<file path="src/rtl/ula_op_sequencer_pkg.sv">
// Shared definitions for the ULA op sequencer: opcodes, FSM states, defaults.
// Latency: n/a (types and constants only).
// Backpressure: n/a.
package ula_op_sequencer_pkg;

  localparam int ULA_WIDTH   = 8;
  localparam int ULA_NUM_OPS = 8;

  // Opcode n drives EN line n of the function units.
  typedef enum logic [3:0] {
    OP_AND = 4'd0,
    OP_OR  = 4'd1,
    OP_NOT = 4'd2,
    OP_XOR = 4'd3,
    OP_ADD = 4'd4,
    OP_SUB = 4'd5,
    OP_SHL = 4'd6,
    OP_SHR = 4'd7
  } op_e;

  typedef enum logic [1:0] {
    ST_IDLE  = 2'd0,
    ST_DRIVE = 2'd1,
    ST_HOLD  = 2'd2
  } state_e;

endpackage

</file>
<file path="src/rtl/ula_op_sequencer_if.sv">
// Bundles the sequencer's command, unit-side and result handshake signals.
// Latency: n/a (wires only).
// Backpressure: in_ready/res_ready carry the valid/ready flow control.
// Ports: command (in_valid/in_ready/op/a/b), unit side (opnd_a/opnd_b/en/bus_in),
//        result (res_valid/res_ready/res/flag_z/flag_c/flag_n/err_op).
// master = environment (source, units, consumer); slave = the sequencer.
interface ula_op_sequencer_if #(
  parameter int WIDTH   = 8,
  parameter int NUM_OPS = 8
);
  logic               in_valid;
  logic               in_ready;
  logic [3:0]         op;
  logic [WIDTH-1:0]   a;
  logic [WIDTH-1:0]   b;
  logic [WIDTH-1:0]   opnd_a;
  logic [WIDTH-1:0]   opnd_b;
  logic [NUM_OPS-1:0] en;
  logic [WIDTH:0]     bus_in;
  logic               res_valid;
  logic               res_ready;
  logic [WIDTH:0]     res;
  logic               flag_z;
  logic               flag_c;
  logic               flag_n;
  logic               err_op;

  modport master (
    output in_valid, op, a, b, bus_in, res_ready,
    input  in_ready, opnd_a, opnd_b, en, res_valid, res, flag_z, flag_c, flag_n, err_op
  );

  modport slave (
    input  in_valid, op, a, b, bus_in, res_ready,
    output in_ready, opnd_a, opnd_b, en, res_valid, res, flag_z, flag_c, flag_n, err_op
  );
endinterface

</file>
<file path="src/rtl/ula_op_sequencer_decoder.sv">
// Opcode to one-hot unit-enable decoder (module ula_op_decoder).
// Latency: combinational; the sequencer registers the result into en.
// Backpressure: none.
// Ports: op (in), onehot (out, NUM_OPS), op_valid (out, op < NUM_OPS).
module ula_op_decoder #(
  parameter int NUM_OPS = 8
) (
  input  logic [3:0]         op,
  output logic [NUM_OPS-1:0] onehot,
  output logic               op_valid
);
  always_comb begin
    op_valid = (32'(op) < NUM_OPS);
    onehot   = op_valid ? (NUM_OPS'(1) << op) : '0;
  end
endmodule

</file>
<file path="src/rtl/ula_op_sequencer.sv">
// Sequences one ULA op: registers operands, enables exactly one unit, captures the bus.
// Latency: accept to res_valid = SETTLE_CYCLES+1 edges (1 edge for an invalid opcode).
// Backpressure: in_ready low while driving or while a held result is not taken.
// Ports: clk, rst_n (async active-low), io (slave side of ula_op_sequencer_if).
module ula_op_sequencer
  import ula_op_sequencer_pkg::*;
#(
  parameter int WIDTH         = ULA_WIDTH,
  parameter int NUM_OPS       = ULA_NUM_OPS,
  parameter int SETTLE_CYCLES = 1
) (
  input logic               clk,
  input logic               rst_n,
  ula_op_sequencer_if.slave io
);
  localparam int CNT_W = (SETTLE_CYCLES > 1) ? $clog2(SETTLE_CYCLES) : 1;
  localparam logic [CNT_W-1:0] CNT_LOAD = CNT_W'(SETTLE_CYCLES - 1);

  state_e             state;
  logic [CNT_W-1:0]   cnt;
  logic [NUM_OPS-1:0] dec_onehot;
  logic               dec_valid;
  logic               accept;

  logic [WIDTH-1:0]   opnd_a_q, opnd_b_q;
  logic [NUM_OPS-1:0] en_q;
  logic [WIDTH:0]     res_q;
  logic               res_valid_q, flag_z_q, flag_c_q, flag_n_q, err_op_q;

  ula_op_decoder #(.NUM_OPS(NUM_OPS)) u_dec (
    .op       (io.op),
    .onehot   (dec_onehot),
    .op_valid (dec_valid)
  );

  // Gated by rst_n so the source sees not-ready for the whole reset window.
  assign io.in_ready = rst_n & ((state == ST_IDLE) | ((state == ST_HOLD) & io.res_ready));
  assign accept      = io.in_valid & io.in_ready;

  always_ff @(posedge clk or negedge rst_n) begin
    if (!rst_n) begin
      state       <= ST_IDLE;
      cnt         <= '0;
      opnd_a_q    <= '0;
      opnd_b_q    <= '0;
      en_q        <= '0;
      res_q       <= '0;
      res_valid_q <= 1'b0;
      flag_z_q    <= 1'b0;
      flag_c_q    <= 1'b0;
      flag_n_q    <= 1'b0;
      err_op_q    <= 1'b0;
    end else if (accept) begin
      // Accept has priority so a HOLD handoff takes the next op with no bubble.
      opnd_a_q <= io.a;
      opnd_b_q <= io.b;
      if (dec_valid) begin
        state       <= ST_DRIVE;
        en_q        <= dec_onehot;
        cnt         <= CNT_LOAD;
        res_valid_q <= 1'b0;
      end else begin
        // Invalid opcode: no unit is enabled; report a zero result with err_op.
        state       <= ST_HOLD;
        en_q        <= '0;
        res_q       <= '0;
        flag_z_q    <= 1'b1;
        flag_c_q    <= 1'b0;
        flag_n_q    <= 1'b0;
        err_op_q    <= 1'b1;
        res_valid_q <= 1'b1;
      end
    end else begin
      case (state)
        ST_DRIVE: begin
          if (cnt == '0) begin
            res_q       <= io.bus_in;
            flag_z_q    <= ~|io.bus_in[WIDTH-1:0];
            flag_c_q    <= io.bus_in[WIDTH];
            flag_n_q    <= io.bus_in[WIDTH-1];
            err_op_q    <= 1'b0;
            en_q        <= '0;
            res_valid_q <= 1'b1;
            state       <= ST_HOLD;
          end else begin
            cnt <= cnt - 1'b1;
          end
        end
        ST_HOLD: begin
          if (io.res_ready) begin
            state       <= ST_IDLE;
            res_valid_q <= 1'b0;
          end
        end
        ST_IDLE: ;
        default: state <= ST_IDLE;
      endcase
    end
  end

  assign io.opnd_a    = opnd_a_q;
  assign io.opnd_b    = opnd_b_q;
  assign io.en        = en_q;
  assign io.res       = res_q;
  assign io.res_valid = res_valid_q;
  assign io.flag_z    = flag_z_q;
  assign io.flag_c    = flag_c_q;
  assign io.flag_n    = flag_n_q;
  assign io.err_op    = err_op_q;
endmodule

</file>
<file path="src/flat_wrapper.sv">
// flat-port wrapper written by rule: the top's interface ports become plain ports
module ula_op_sequencer_flat import ula_op_sequencer_pkg::*;
#(
  parameter int WIDTH         = ULA_WIDTH,
  parameter int NUM_OPS       = ULA_NUM_OPS,
  parameter int SETTLE_CYCLES = 1
)
  (clk, rst_n, io_in_valid, io_op, io_a, io_b, io_bus_in, io_res_ready, io_in_ready, io_opnd_a, io_opnd_b, io_en, io_res_valid, io_res, io_flag_z, io_flag_c, io_flag_n, io_err_op);
  ula_op_sequencer_if #(.WIDTH(WIDTH), .NUM_OPS(NUM_OPS)) io_i ();
  input logic clk;
  input logic rst_n;
  input wire logic [$bits(io_i.in_valid)-1:0] io_in_valid;
  input wire logic [$bits(io_i.op)-1:0] io_op;
  input wire logic [$bits(io_i.a)-1:0] io_a;
  input wire logic [$bits(io_i.b)-1:0] io_b;
  input wire logic [$bits(io_i.bus_in)-1:0] io_bus_in;
  input wire logic [$bits(io_i.res_ready)-1:0] io_res_ready;
  output wire logic [$bits(io_i.in_ready)-1:0] io_in_ready;
  output wire logic [$bits(io_i.opnd_a)-1:0] io_opnd_a;
  output wire logic [$bits(io_i.opnd_b)-1:0] io_opnd_b;
  output wire logic [$bits(io_i.en)-1:0] io_en;
  output wire logic [$bits(io_i.res_valid)-1:0] io_res_valid;
  output wire logic [$bits(io_i.res)-1:0] io_res;
  output wire logic [$bits(io_i.flag_z)-1:0] io_flag_z;
  output wire logic [$bits(io_i.flag_c)-1:0] io_flag_c;
  output wire logic [$bits(io_i.flag_n)-1:0] io_flag_n;
  output wire logic [$bits(io_i.err_op)-1:0] io_err_op;
  assign io_i.in_valid = io_in_valid;
  assign io_i.op = io_op;
  assign io_i.a = io_a;
  assign io_i.b = io_b;
  assign io_i.bus_in = io_bus_in;
  assign io_i.res_ready = io_res_ready;
  assign io_in_ready = io_i.in_ready;
  assign io_opnd_a = io_i.opnd_a;
  assign io_opnd_b = io_i.opnd_b;
  assign io_en = io_i.en;
  assign io_res_valid = io_i.res_valid;
  assign io_res = io_i.res;
  assign io_flag_z = io_i.flag_z;
  assign io_flag_c = io_i.flag_c;
  assign io_flag_n = io_i.flag_n;
  assign io_err_op = io_i.err_op;
  ula_op_sequencer #(.WIDTH(WIDTH), .NUM_OPS(NUM_OPS), .SETTLE_CYCLES(SETTLE_CYCLES)) u_core (.clk(clk), .rst_n(rst_n), .io(io_i));
endmodule
</file>
<file path="config.mk">
export PLATFORM = ihp-sg13g2
export DESIGN_NAME = ula_op_sequencer_flat
export DESIGN_NICKNAME = d
export VERILOG_FILES = /design/src/rtl/ula_op_sequencer_pkg.sv /design/src/rtl/ula_op_sequencer_if.sv /design/src/rtl/ula_op_sequencer_decoder.sv /design/src/rtl/ula_op_sequencer.sv /design/src/flat_wrapper.sv
export SDC_FILE = /design/constraint.sdc
export NUM_CORES = 1
export LEC_CHECK = 0
export BUFFER_PORTS_ARGS = -buffer_cell sg13g2_buf_2
export CORE_MARGIN = 25
export CORE_UTILIZATION = 30
export CTS_CLUSTER_SIZE = 6
export DETAILED_ROUTE_END_ITERATION = 10
export GPL_TIMING_DRIVEN = 0
export REMOVE_ABC_BUFFERS = 1
export SYNTH_ARGS = -nofsm -noshare
export SYNTH_HDL_FRONTEND = slang
export SYNTH_SLANG_ARGS = --single-unit
</file>
<file path="constraint.sdc">
create_clock -name clk -period 1.09 [get_ports clk]
set_input_delay 0.218 -clock clk [delete_from_list [all_inputs] [get_ports clk]]
set_output_delay 0.218 -clock clk [all_outputs]
set_load 0.02 [all_outputs]
</file>
* Word level (Yosys, flattened, before mapping)
Cells that the tools add are included.
** Storage, ports and cells
- Bits in registers :: 41
- Bits in latches :: 0
- RAM bits :: 0
- Bits in read-only memories :: 0
- Bits of input ports :: 33
- Output and inout bits :: 39
- Word-level logic and storage cells :: 72
- Memories kept :: 0
** Operators by class
- Add/subtract/negate cells :: 1
- $mul :: 0
- Divide/modulo/power cells :: 0
- Order comparisons :: 1
- Eq/ne operators :: 8
- Shift-type cells :: 1
- Muxes and demuxes :: 36
- Bitwise operators :: 4
- Reduce and logical (&&, ||, !) cells :: 10
** Operators with widths (count)
- two-way mux 9 bit :: 4
- two-way mux 8 bit :: 4
- two-way mux 1 bit :: 22
- AND reduction 3 bit :: 3
- two-way mux 2 bit :: 4
- OR reduction 8 bit :: 1
- << shifter 1 x 4 -> 8 bit (first input constant) :: 1
- case mux 2 bit (3 select lines) :: 1
- < comparator 4 bit (second input constant) :: 1
- inequality test 2 x 1 -> 1 bit (second input constant) :: 2
- inequality test 2 bit (second input constant) :: 2
- AND reduction 2 bit :: 2
- bitwise AND 1 bit :: 3
- inequality test 3 x 2 -> 1 bit (second input constant) :: 1
- inequality test 3 bit (second input constant) :: 1
- nonzero test 3 bit :: 1
- equality test 2 x 1 -> 1 bit (second input constant) :: 1
- equality test 2 bit (second input constant) :: 1
- logical NOT 2 bit :: 1
- case mux 1 bit (2 select lines) :: 1
- nonzero test 2 bit :: 1
- logical NOT 1 bit :: 1
- bitwise OR 1 bit :: 1
- subtractor 1 bit (second input constant) :: 1

* Depth between registers and ports, before layout
Gate-level depths: netlist (run 1).
- Depth in word-level cells :: 7
- Mapped depth :: 6
- Gate-level depth less buffers :: 4

* Cells and area by module
A second synthesis (run 1) with hierarchy kept.
** Unflattened totals
- Cell total of the unflattened synthesis :: 158
- Area, all modules :: 3080.7 um^2
** By module, submodules not included
- ula_op_sequencer :: instances 1, cells each 145, area an instance 2959.2 um^2, sequential area each 1861.6 um^2
- ula_op_decoder :: instances 1, cells each 13, area an instance 121.6 um^2, sequential area each 0.0 um^2

* Least setup slack after synthesis (run 1)
Ideal clock, no wire load.
- Kind :: flip-flop to flip-flop
- Start :: register u_core.state[1]
- End :: register u_core.opnd_a_q[7] (netlist: u_core.io.opnd_a[7])
- Library setup time :: 0.122 ns
- Arrival :: 0.735 ns
- Required time :: 0.968 ns
- Path slack :: 0.233 ns
- Stages on the path, launching flop included :: 6
- Path buffers :: 2
- Period minus slack after synthesis :: 0.857 ns
- Cells stage by stage :: dfrbpq_1 -> nor2b_2 -> nor3_2 -> buf_8 -> buf_16 -> mux2_1
** Between the ends
- Longest elaborated chain between the ends :: 5
- Elaborated cells on any way between the ends :: 6
- Those cells by class :: 1 x eq/ne; 4 x bitwise; 1 x reduce/logical
** RTL lines
- start: declaration :: line ula_op_sequencer.sv:19 : state_e state;
- start signal: assignment :: line ula_op_sequencer.sv:42 : state <= ST_IDLE;
- start signal: assignment :: line ula_op_sequencer.sv:58 : state <= ST_DRIVE;
- start signal: assignment :: line ula_op_sequencer.sv:64 : state <= ST_HOLD;
- equality test 2 bit :: line ula_op_sequencer.sv:37 : assign io.in_ready = rst_n & ((state == ST_IDLE) | ((state == ST_HOLD) & io.res_ready));
- bitwise AND 1 bit :: line ula_op_sequencer.sv:37
- bitwise OR 1 bit (*) :: line ula_op_sequencer.sv:37
- bitwise AND 1 bit (*) :: line ula_op_sequencer.sv:37
- bitwise AND 1 bit (*) :: line ula_op_sequencer.sv:38 : assign accept = io.in_valid & io.in_ready;
- end signal: assignment :: line ula_op_sequencer.sv:55 : opnd_a_q <= io.a;
- end: declaration :: line ula_op_sequencer.sv:25 : logic [WIDTH-1:0] opnd_a_q, opnd_b_q;
Every way passes the cells marked *; elsewhere a longest branch is shown, timed or not.
A chain may end at the register's enable or synchronous reset.

* Final worst setup path (run 1)
- Start :: input rst_n
- End :: output io_in_ready
** Between the ends
- Longest elaborated chain between the ends :: 1
** RTL lines
- start: declaration :: line flat_wrapper.sv:11 : input logic rst_n;
- bitwise AND 1 bit :: line ula_op_sequencer.sv:37
- end: declaration :: line flat_wrapper.sv:18 : output wire logic [$bits(io_i.in_ready)-1:0] io_in_ready;
No other way between the ends.

==> results_dict.tcl, run 1 <==
set metrics [dict create \
    grt_pass1_wl_um 9640 \
    grt_start_max_net_pins 9 \
    syn2layout_area_growth_pct 28.3 \
    grt_pass1_vias 1343 \
    dr_wl_metal3_um 3400 \
    clock-sinks 38 \
    diodes 0 \
    critical_path.max_stage_delay_ns 0.13 \
    drt-initial-drc-count 69 \
    drv_cap 0 \
    tap_cells 0 \
    tightestPinTransition_ns 0.229 \
    rsz0062_at_grt "no" \
    synth_top_area_share_pct 62.1 \
    seq_area_um2 1860 \
    slew_headroom_pct 90.9 \
    final_common_cell "buf_2" \
    routedWlPerCell_um 29.4 \
    cp_common_cell "buf_2" \
    crit_slowest_cell "buf_1" \
    drt-metal2-wl_um 3360 \
    wl_metal4_um 0 \
    netlist_instances 134 \
    synth.top_cells.by_area "dfrbpq_1, mux2_1, a21o_1, o21ai_1, and2_1" \
    cts_inserted_buffers 9 \
    drc 0 \
    hpwl_um 5430 \
    rrSetupSlack_ns 0.10 \
    cts_tree "done" \
    post-route-min-period_ns 1.04 \
    core_um2 9770 \
    fin_skew_ns 0.00614 \
    critical_path.top_delay_family "buffers and inverters" \
    yosys_warnings 1 \
    cellPowerDensity_nw_per_um2 894 \
    ys_ff_latch 38 \
    avgSynthCellArea_um2 22.4 \
    clk_pin_slew_worst_paths_ns 0.04 \
    cts_max_level 3 \
    drv_fanout 0 \
    timing_hold_violations_final 0 \
    path_class "input port to output port" \
    fin_setup_tns_ns 0 \
    dpl.cell_count 211 \
    synth.largest_area_cell "dfrbpq_1" \
    antenna_found_initial 0 \
    clock-root-buffer "buf_4" \
    ant_nets 0 \
    first_pass_iters 4 \
    timing.critical_path.buf_inv 5 \
    die_area_um2 22500 \
    fillCellCount 616 \
    vias_per_cell 5.41 \
    drive_gt1_share_pct 42.2 \
    path_max_fanout 6 \
    die_w_um 150 \
    syn_area_um2 3000 \
    outcome "finished, final reports clean" \
    required_ns 0.87 \
    numPortBuffers 71 \
    worstSkewPairLatency_ns 0.23 \
    p_leak_nw 392 \
    start_util_pct 30.7 \
    clockBufferDepth 2 \
    multi_input_area_um2 951 \
    grt.total_usage_pct 4.26 \
    gp_congestion 0.550 \
    cp.arrival_ns 0.82 \
    drt-total-wl_um 6760 \
    num_rows 26 \
    cp_cell_sequence "buf_2, buf_8, buf_1, inv_1, nor3_1, buf_2" \
    finalMaxSlewViolations 0 \
    peakVddDrop_uv 5560 \
    setup_viol 0 \
    final_nets 263 \
    holdBufCountCts 0 \
    synthDistinctLibCells 26 \
    grt_overflow_total 0 \
    ios 72 \
    startpoint_type "input port" \
    final_cell_mix "buf_2, dfrbpq_1, mux2_1" \
    ys_seq_area_share_pct 62.1 \
    final-instance-count-excl-fill 230 \
    fmax_mhz 966 \
    die_h_um 150 \
    hp-class "input port to flop" \
    vias 1245 \
    end_kind "output port" \
    fin_crit_sh_pct 95.0 \
]
==> worst register-to-register path: stages, from the launching register on <==
cell and delay, ns:
dfrbpq_1 0.20, buf_2 0.12, nand2b_2 0.11, nand2_2 0.10
o21ai_1 0.07, buf_2 0.15, a21o_1 0.12
==> state kept, by name, summed over array words and instances, names as in the netlist, 2 cells and up <==
| name | count |
|---|---|
| u_core.io.en | 8 |
| u_core.io.opnd_b | 8 |
| u_core.io.opnd_a | 8 |
| u_core.io.res | 8 |
| u_core.state | 2 |
==> metal layers <==
layer	vias to the layer above	part of all wire [%]	track usage (%)
Metal4	0	0	0
Metal5	-	0	0
Metal3	0	50	7.30
Metal1	680	-	-
Metal2	565	50	9.99
==> synth_stat cells (all sizes together) <==
master and count:
nand3 2, nand3b 1, nor2b 2, buf 8, a221oi 1, nor2 4, o21ai 11, nand4 1
mux2 16, inv 5, and2 10, a21o 10, nand2b 2, a21oi 4, nand2 14, a22oi 1
dfrbpq 38, nor3 2, nor4 2
==> final timing paths <==
check / cells after the start / start / end
worst max-delay path: 6 / rst_n / io_in_ready
worst min-delay path: 2 / io_a[2] / u_core.io.opnd_a[2]$_DFFE_PN0P_
worst max register to register: 6 / u_core.state[0]$_DFFE_PN0P_ / u_core.io.res[0]$_DFFE_PN0P_
worst min register to register: 2 / u_core.io.en[5]$_DFFE_PN0P_ / u_core.io.en[5]$_DFFE_PN0P_
max in group asynchronous: 3 / rst_n / u_core.io.en[4]$_DFFE_PN0P_
min in group asynchronous: 1 / rst_n / u_core.io.res[6]$_DFFE_PN0P_
==> cells by family (layout without fill, tap and decap cells) <==
kind of cell | Yosys count | count (layout) | share of synthesized area (%)
AO/OA/AOI/OAI | 27 | 27 | 9.62
flip-flops | 38 | 38 | 62.1
AND/OR/NAND/NOR | 40 | 40 | 12.3
buffers and inverters | 13 | 109 | 6.30
multiplexers | 16 | 16 | 9.69
==> power by group <==
part           internal (mW)  total (mW)  switching (mW)
sequential              2.15        2.22          0.0713
combinational          0.280       0.590           0.310
clock                  0.308       0.626           0.318
total                   2.74        3.44           0.699
==> area by class of cell <==
cell class / instances / share of cell area, %
Clock buffer: 9 / 3.40
Clock inverter: 2 / 0.283
Timing Repair Buffer: 93 / 22.5
Inverter: 5 / 0.708
Multi-Input combinational cell: 83 / 24.7
Sequential cell: 38 / 48.4
==> stage by stage <==
step / power (mW) / instance area (um^2) / util (%) / worst slack, ns / hold WS, ns
final: 3.44 / 3850 / 39.4 / 0.0550 / 0.175
after global routing: 3.60 / 3850 / 39.4 / 0.00156 / 0.143
after CTS: 3.48 / 3800 / 38.9 / 0.0150 / 0.162
after detailed placement: 2.83 / 3580 / 36.7 / -0.893 / 0.281
after global placement: 2.81 / 3480 / 35.6 / -1.00 / 0.276
after floorplan: 2.52 / 2840 / - / -0.0947 / 0.315
==> timing repair <==
item | 4_1_cts | 5_1_grt
pin swaps | 2 | 2
endpoints found under the setup margin | 39 | 22
resized for setup | 12 | 4
endpoints found under the hold margin | 0 | 0
setup buffers | 4 | 5
Note: power is estimated with default switching activity, not from simulation.
==> run 2, diff against run 1 <==
Settings changed: RECOVER_POWER from default to 50.
==> run 2 against run 1 <==
Effect of this change:
- largest cell class unchanged
- cell area shrank 0.85%
- non-clock buffer count unchanged
- worst setup slack improved by 0.0013 ns
- power shrank 0.81%
- combinational power down 4.2%
==> results_dict.tcl, run 2 (same netlist as run 1, synthesis figures left out) <==
set metrics [dict create \
    outcome "finished, final reports clean" \
    combPwrFrac_pct 16.6 \
    setup_viol 0 \
    drt-total-wl_um 6730 \
    fin_crit_sh_pct 94.8 \
    grt_pass1_vias 1343 \
    p_leak_nw 390 \
    numPortBuffers 71 \
    clockBufferDepth 2 \
    finalInstanceArea_um2 3810 \
    final-instance-count-excl-fill 230 \
    final_common_cell "buf_2" \
    syn2layout_area_growth_pct 27.2 \
    dr_wl_metal3_um 3380 \
    core_um2 9770 \
    switching_share_pct 20.4 \
    dpl.cell_count 211 \
    routedWlPerCell_um 29.2 \
    grt_pass1_wl_um 9640 \
    first_pass_iters 4 \
    final_cell_mix "buf_2, dfrbpq_1, buf_1" \
    p_int_mw 2.71 \
    fin_hold_ws_ns 0.176 \
    wl_metal4_um 0 \
    grt.total_usage_pct 4.26 \
    clkPwrFrac_pct 18.3 \
    end_kind "output port" \
    grt_start_max_net_pins 9 \
    cts_max_level 3 \
    vias_per_cell 5.40 \
    peakVddDrop_uv 5550 \
    finalPower_mw 3.41 \
    final_nets 263 \
    worstSkewPairLatency_ns 0.23 \
    drv_cap 0 \
    die_h_um 150 \
    hp-class "input port to flop" \
    fin_skew_ns 0.00614 \
    slew_headroom_pct 90.9 \
    diodes 0 \
    die_area_um2 22500 \
    required_ns 0.87 \
    place_area_um2 3580 \
    clk_pin_slew_worst_paths_ns 0.04 \
    die_w_um 150 \
    drive_gt1_share_pct 34.3 \
    clock-root-buffer "buf_4" \
    cts_inserted_buffers 9 \
    setup_ws_ns 0.0562 \
    drt-initial-drc-count 81 \
    power_frac_seq_pct 65.1 \
    tap_cells 0 \
    ant_nets 0 \
    num_rows 26 \
    path_max_fanout 6 \
    clock-sinks 38 \
    vias 1241 \
    rsz0062_at_grt "no" \
    drc 0 \
    tightestPinTransition_ns 0.229 \
    finalMaxSlewViolations 0 \
    antenna_found_initial 0 \
    startpoint_type "input port" \
    fin_setup_tns_ns 0 \
    fmax_mhz 967 \
    path_class "input port to output port" \
    post-route-min-period_ns 1.03 \
    gp_congestion 0.550 \
    power_switching_mw 0.696 \
    start_util_pct 30.7 \
    timing_hold_violations_final 0 \
    cts_tree "done" \
    final_core_util_pct 39.1 \
    pre_cts_ws_ns -0.893 \
    cellPowerDensity_nw_per_um2 894 \
    drv_fanout 0 \
    hpwl_um 5430 \
    cp.arrival_ns 0.82 \
    drt-metal2-wl_um 3350 \
    ios 72 \
    grt_overflow_total 0 \
]
run 2: cell count changes in the layout (fill, tap and decap cells not counted):
cell   change
buf_2     -18
buf_1     +18
run 2: critical path, stage by stage:
cell	delay, ns
buf_2	0.10
buf_8	0.10
buf_1	0.13
inv_1	0.05
nor3_1	0.10
buf_2	0.12
run 2: final cells by class:
cell class,count,area (um^2)
multi-input cells,83,951
repair buffers,93,831
fillers,626,5950
flip-flops and latches,38,1860
clock buffers,9,131
inverters,5,27.2
clock inverters,2,10.9
run 2: routing by layer:
| metal | share of wire, % | vias up | track usage [%] |
|---|---|---|---|
| Metal5 | 0 | - | 0 |
| Metal4 | 0 | 0 | 0 |
| Metal2 | 50 | 560 | 9.99 |
| Metal1 | - | 681 | - |
| Metal3 | 50 | 0 | 7.30 |
run 2: path summary, 6_finish.rpt:
| path | from | end | slack, ns | cells after the start |
|---|---|---|---|---|
| worst max-delay path | rst_n | io_in_ready | 0.06 | 6 |
| worst max register to register | u_core.state[0]$_DFFE_PN0P_ | u_core.io.res[0]$_DFFE_PN0P_ | 0.10 | 6 |
| min in group asynchronous | rst_n | u_core.io.res[6]$_DFFE_PN0P_ | 0.20 | 1 |
| worst min-delay path | io_a[2] | u_core.io.opnd_a[2]$_DFFE_PN0P_ | 0.18 | 2 |
| max in group asynchronous | rst_n | u_core.io.en[4]$_DFFE_PN0P_ | 0.35 | 3 |
| worst min register to register | u_core.io.en[5]$_DFFE_PN0P_ | u_core.io.en[5]$_DFFE_PN0P_ | 0.29 | 2 |
run 2: power groups by stage:
stage          clock (mW)  sequential (mW)  combinational [mW]
2_1_floorplan           0             2.36               0.162
3_3_place_gp            0             2.24               0.568
3_5_place_dp            0             2.24               0.585
4_1_cts             0.652             2.22               0.602
5_1_grt             0.717             2.24               0.621
6_report            0.626             2.22               0.565
run 2: repair_timing:
| item | in CTS | in global routing |
|---|---|---|
| gates cloned | 0 | 0 |
| resized for setup | 12 | 4 |
| hold buffers | 0 | 0 |
| endpoints found under the setup margin | 39 | 22 |
| pin swaps | 2 | 2 |
| setup buffers | 4 | 5 |
==> run 3, diff against run 2 <==
Settings changed: GPL_TIMING_DRIVEN 0 to 1.
==> run 3 against run 2 <==
Effect of this change:
- combinational power barely moved
- sequential cell count did not move
- clock skew barely moved
- first-iteration DRC count fell by 16%
- maximum frequency rose by 2.8%
- worst setup slack improved by 0.028 ns
- register-to-register slack improved by 0.02 ns
- wire length rose by 0.54%
- critical endpoint unchanged
- largest cell class unchanged
- largest power group unchanged
==> results_dict.tcl, run 3 (same netlist as run 1, synthesis figures left out) <==
set metrics [dict create \
    setup_ws_ns 0.0842 \
    core_um2 9770 \
    final_common_cell "buf_2" \
    cellPowerDensity_nw_per_um2 908 \
    tightestPinTransition_ns 0.237 \
    hpwl_um 5610 \
    final-instance-count-excl-fill 223 \
    p_leak_nw 395 \
    ctsResizeCount 0 \
    final_nets 256 \
    grt.total_usage_pct 4.25 \
    min_from "io_b[2]" \
    peakVddDrop_uv 6690 \
    clock-sinks 38 \
    diodes 0 \
    drt-initial-drc-count 68 \
    die_area_um2 22500 \
    rsz0062_at_grt "no" \
    grt_start_max_net_pins 9 \
    outcome "finished, final reports clean" \
    dpl.cell_count 212 \
    die_w_um 150 \
    wl_metal4_um 46 \
    clock-root-buffer "buf_4" \
    startpoint_type "flop" \
    setup_viol 0 \
    start_util_pct 30.7 \
    path_class "flop to output port" \
    slew_headroom_pct 90.6 \
    numPortBuffers 71 \
    routedWlPerCell_um 30.3 \
    drt-total-wl_um 6760 \
    required_ns 0.87 \
    fmax_mhz 994 \
    vias 1237 \
    holdBufCountCts 0 \
    drv_fanout 0 \
    grt_pass1_vias 1369 \
    final_cell_mix "buf_2, dfrbpq_1, buf_1" \
    drt-metal2-wl_um 3460 \
    cts_tree "done" \
    die_h_um 150 \
    fin_crit_sh_pct 92.3 \
    ios 72 \
    grt_overflow_total 0 \
    cts_max_level 3 \
    timing_hold_violations_final 0 \
    gp_congestion 0.552 \
    first_pass_iters 4 \
    drc 0 \
    cp.arrival_ns 0.79 \
    path_max_fanout 5 \
    drv_cap 0 \
    vias_per_cell 5.55 \
    clk_pin_slew_worst_paths_ns 0.04 \
    hp-class "input port to flop" \
    startpoint "u_core.state[1]$_DFFE_PN0P_" \
    worstSkewPairLatency_ns 0.23 \
    fin_skew_ns 0.00577 \
    fillCellCount 618 \
    cts_setup_buffers 0 \
    pre_cts_ws_ns 0.0630 \
    dr_wl_metal3_um 3260 \
    num_rows 26 \
    ant_nets 0 \
    tap_cells 0 \
    end_kind "output port" \
    finalMaxSlewViolations 0 \
    post-route-min-period_ns 1.01 \
    fin_hold_ws_ns 0.177 \
    cts_inserted_buffers 9 \
    worstReg2RegStart "u_core.state[0]$_DFFE_PN0P_" \
    top_layer "Metal4" \
    grt_pass1_wl_um 9730 \
    antenna_found_initial 0 \
    syn2layout_area_growth_pct 25.2 \
    drive_gt1_share_pct 33.2 \
    clockBufferDepth 2 \
]
-- run 3: cell types whose count changed in the layout (fill, tap and decap cells not counted), sizes merged --
cell / delta
buf: -7
-- run 3: metal layers --
| layer | GRT usage (%) | vias to the layer above |
|---|---|---|
| Metal5 | 0 | - |
| Metal4 | 0 | 0 |
| Metal3 | 7.15 | 6 |
| Metal2 | 10.2 | 562 |
| Metal1 | - | 669 |
-- run 3: power by group --
group	switching, mW	total (mW)	internal, mW
registers	0.0732	2.22	2.15
clock network	0.317	0.625	0.308
logic	0.306	0.562	0.256
-- run 3: layout make-up --
| cell class | count | area, um^2 | share of cell area, % |
|---|---|---|---|
| repair buffers | 86 | 767 | 20.4 |
| clock inverters | 2 | 10.9 | 0.290 |
| multi-input cells | 83 | 954 | 25.4 |
| flip-flops and latches | 38 | 1860 | 49.6 |
| inverters | 5 | 27.2 | 0.725 |
| clock buffers | 9 | 131 | 3.48 |
-- run 3: worst paths after layout --
path,cells past startpoint,slack [ns],endpoint
worst min register to register,2,0.28,u_core.io.en[5]$_DFFE_PN0P_
worst max-delay path,3,0.08,io_in_ready
worst max register to register,5,0.12,u_core.io.res[2]$_DFFE_PN0P_
worst min-delay path,2,0.18,u_core.io.opnd_b[2]$_DFFE_PN0P_
max in group asynchronous,3,0.36,u_core.io.res[3]$_DFFE_PN0P_
min in group asynchronous,2,0.45,u_core.io.res[6]$_DFFE_PN0P_
-- run 3: stage by stage --
step	instance area [um^2]	total power, mW	TNS (ns)	utilization (%)
after global placement	3630	2.83	0	37.2
after floorplan	2840	2.52	-2.10	-
after CTS	3770	3.47	0	38.6
final	3750	3.41	0	38.4
after global routing	3750	3.56	0	38.4
after detailed placement	3630	2.84	0	37.2
-- run 3: worst max-delay path, cell delays in order, from the launching register on --
cell	delay, ns
dfrbpq_1	0.20
nor2b_2	0.19
nor3_2	0.06
buf_2	0.10
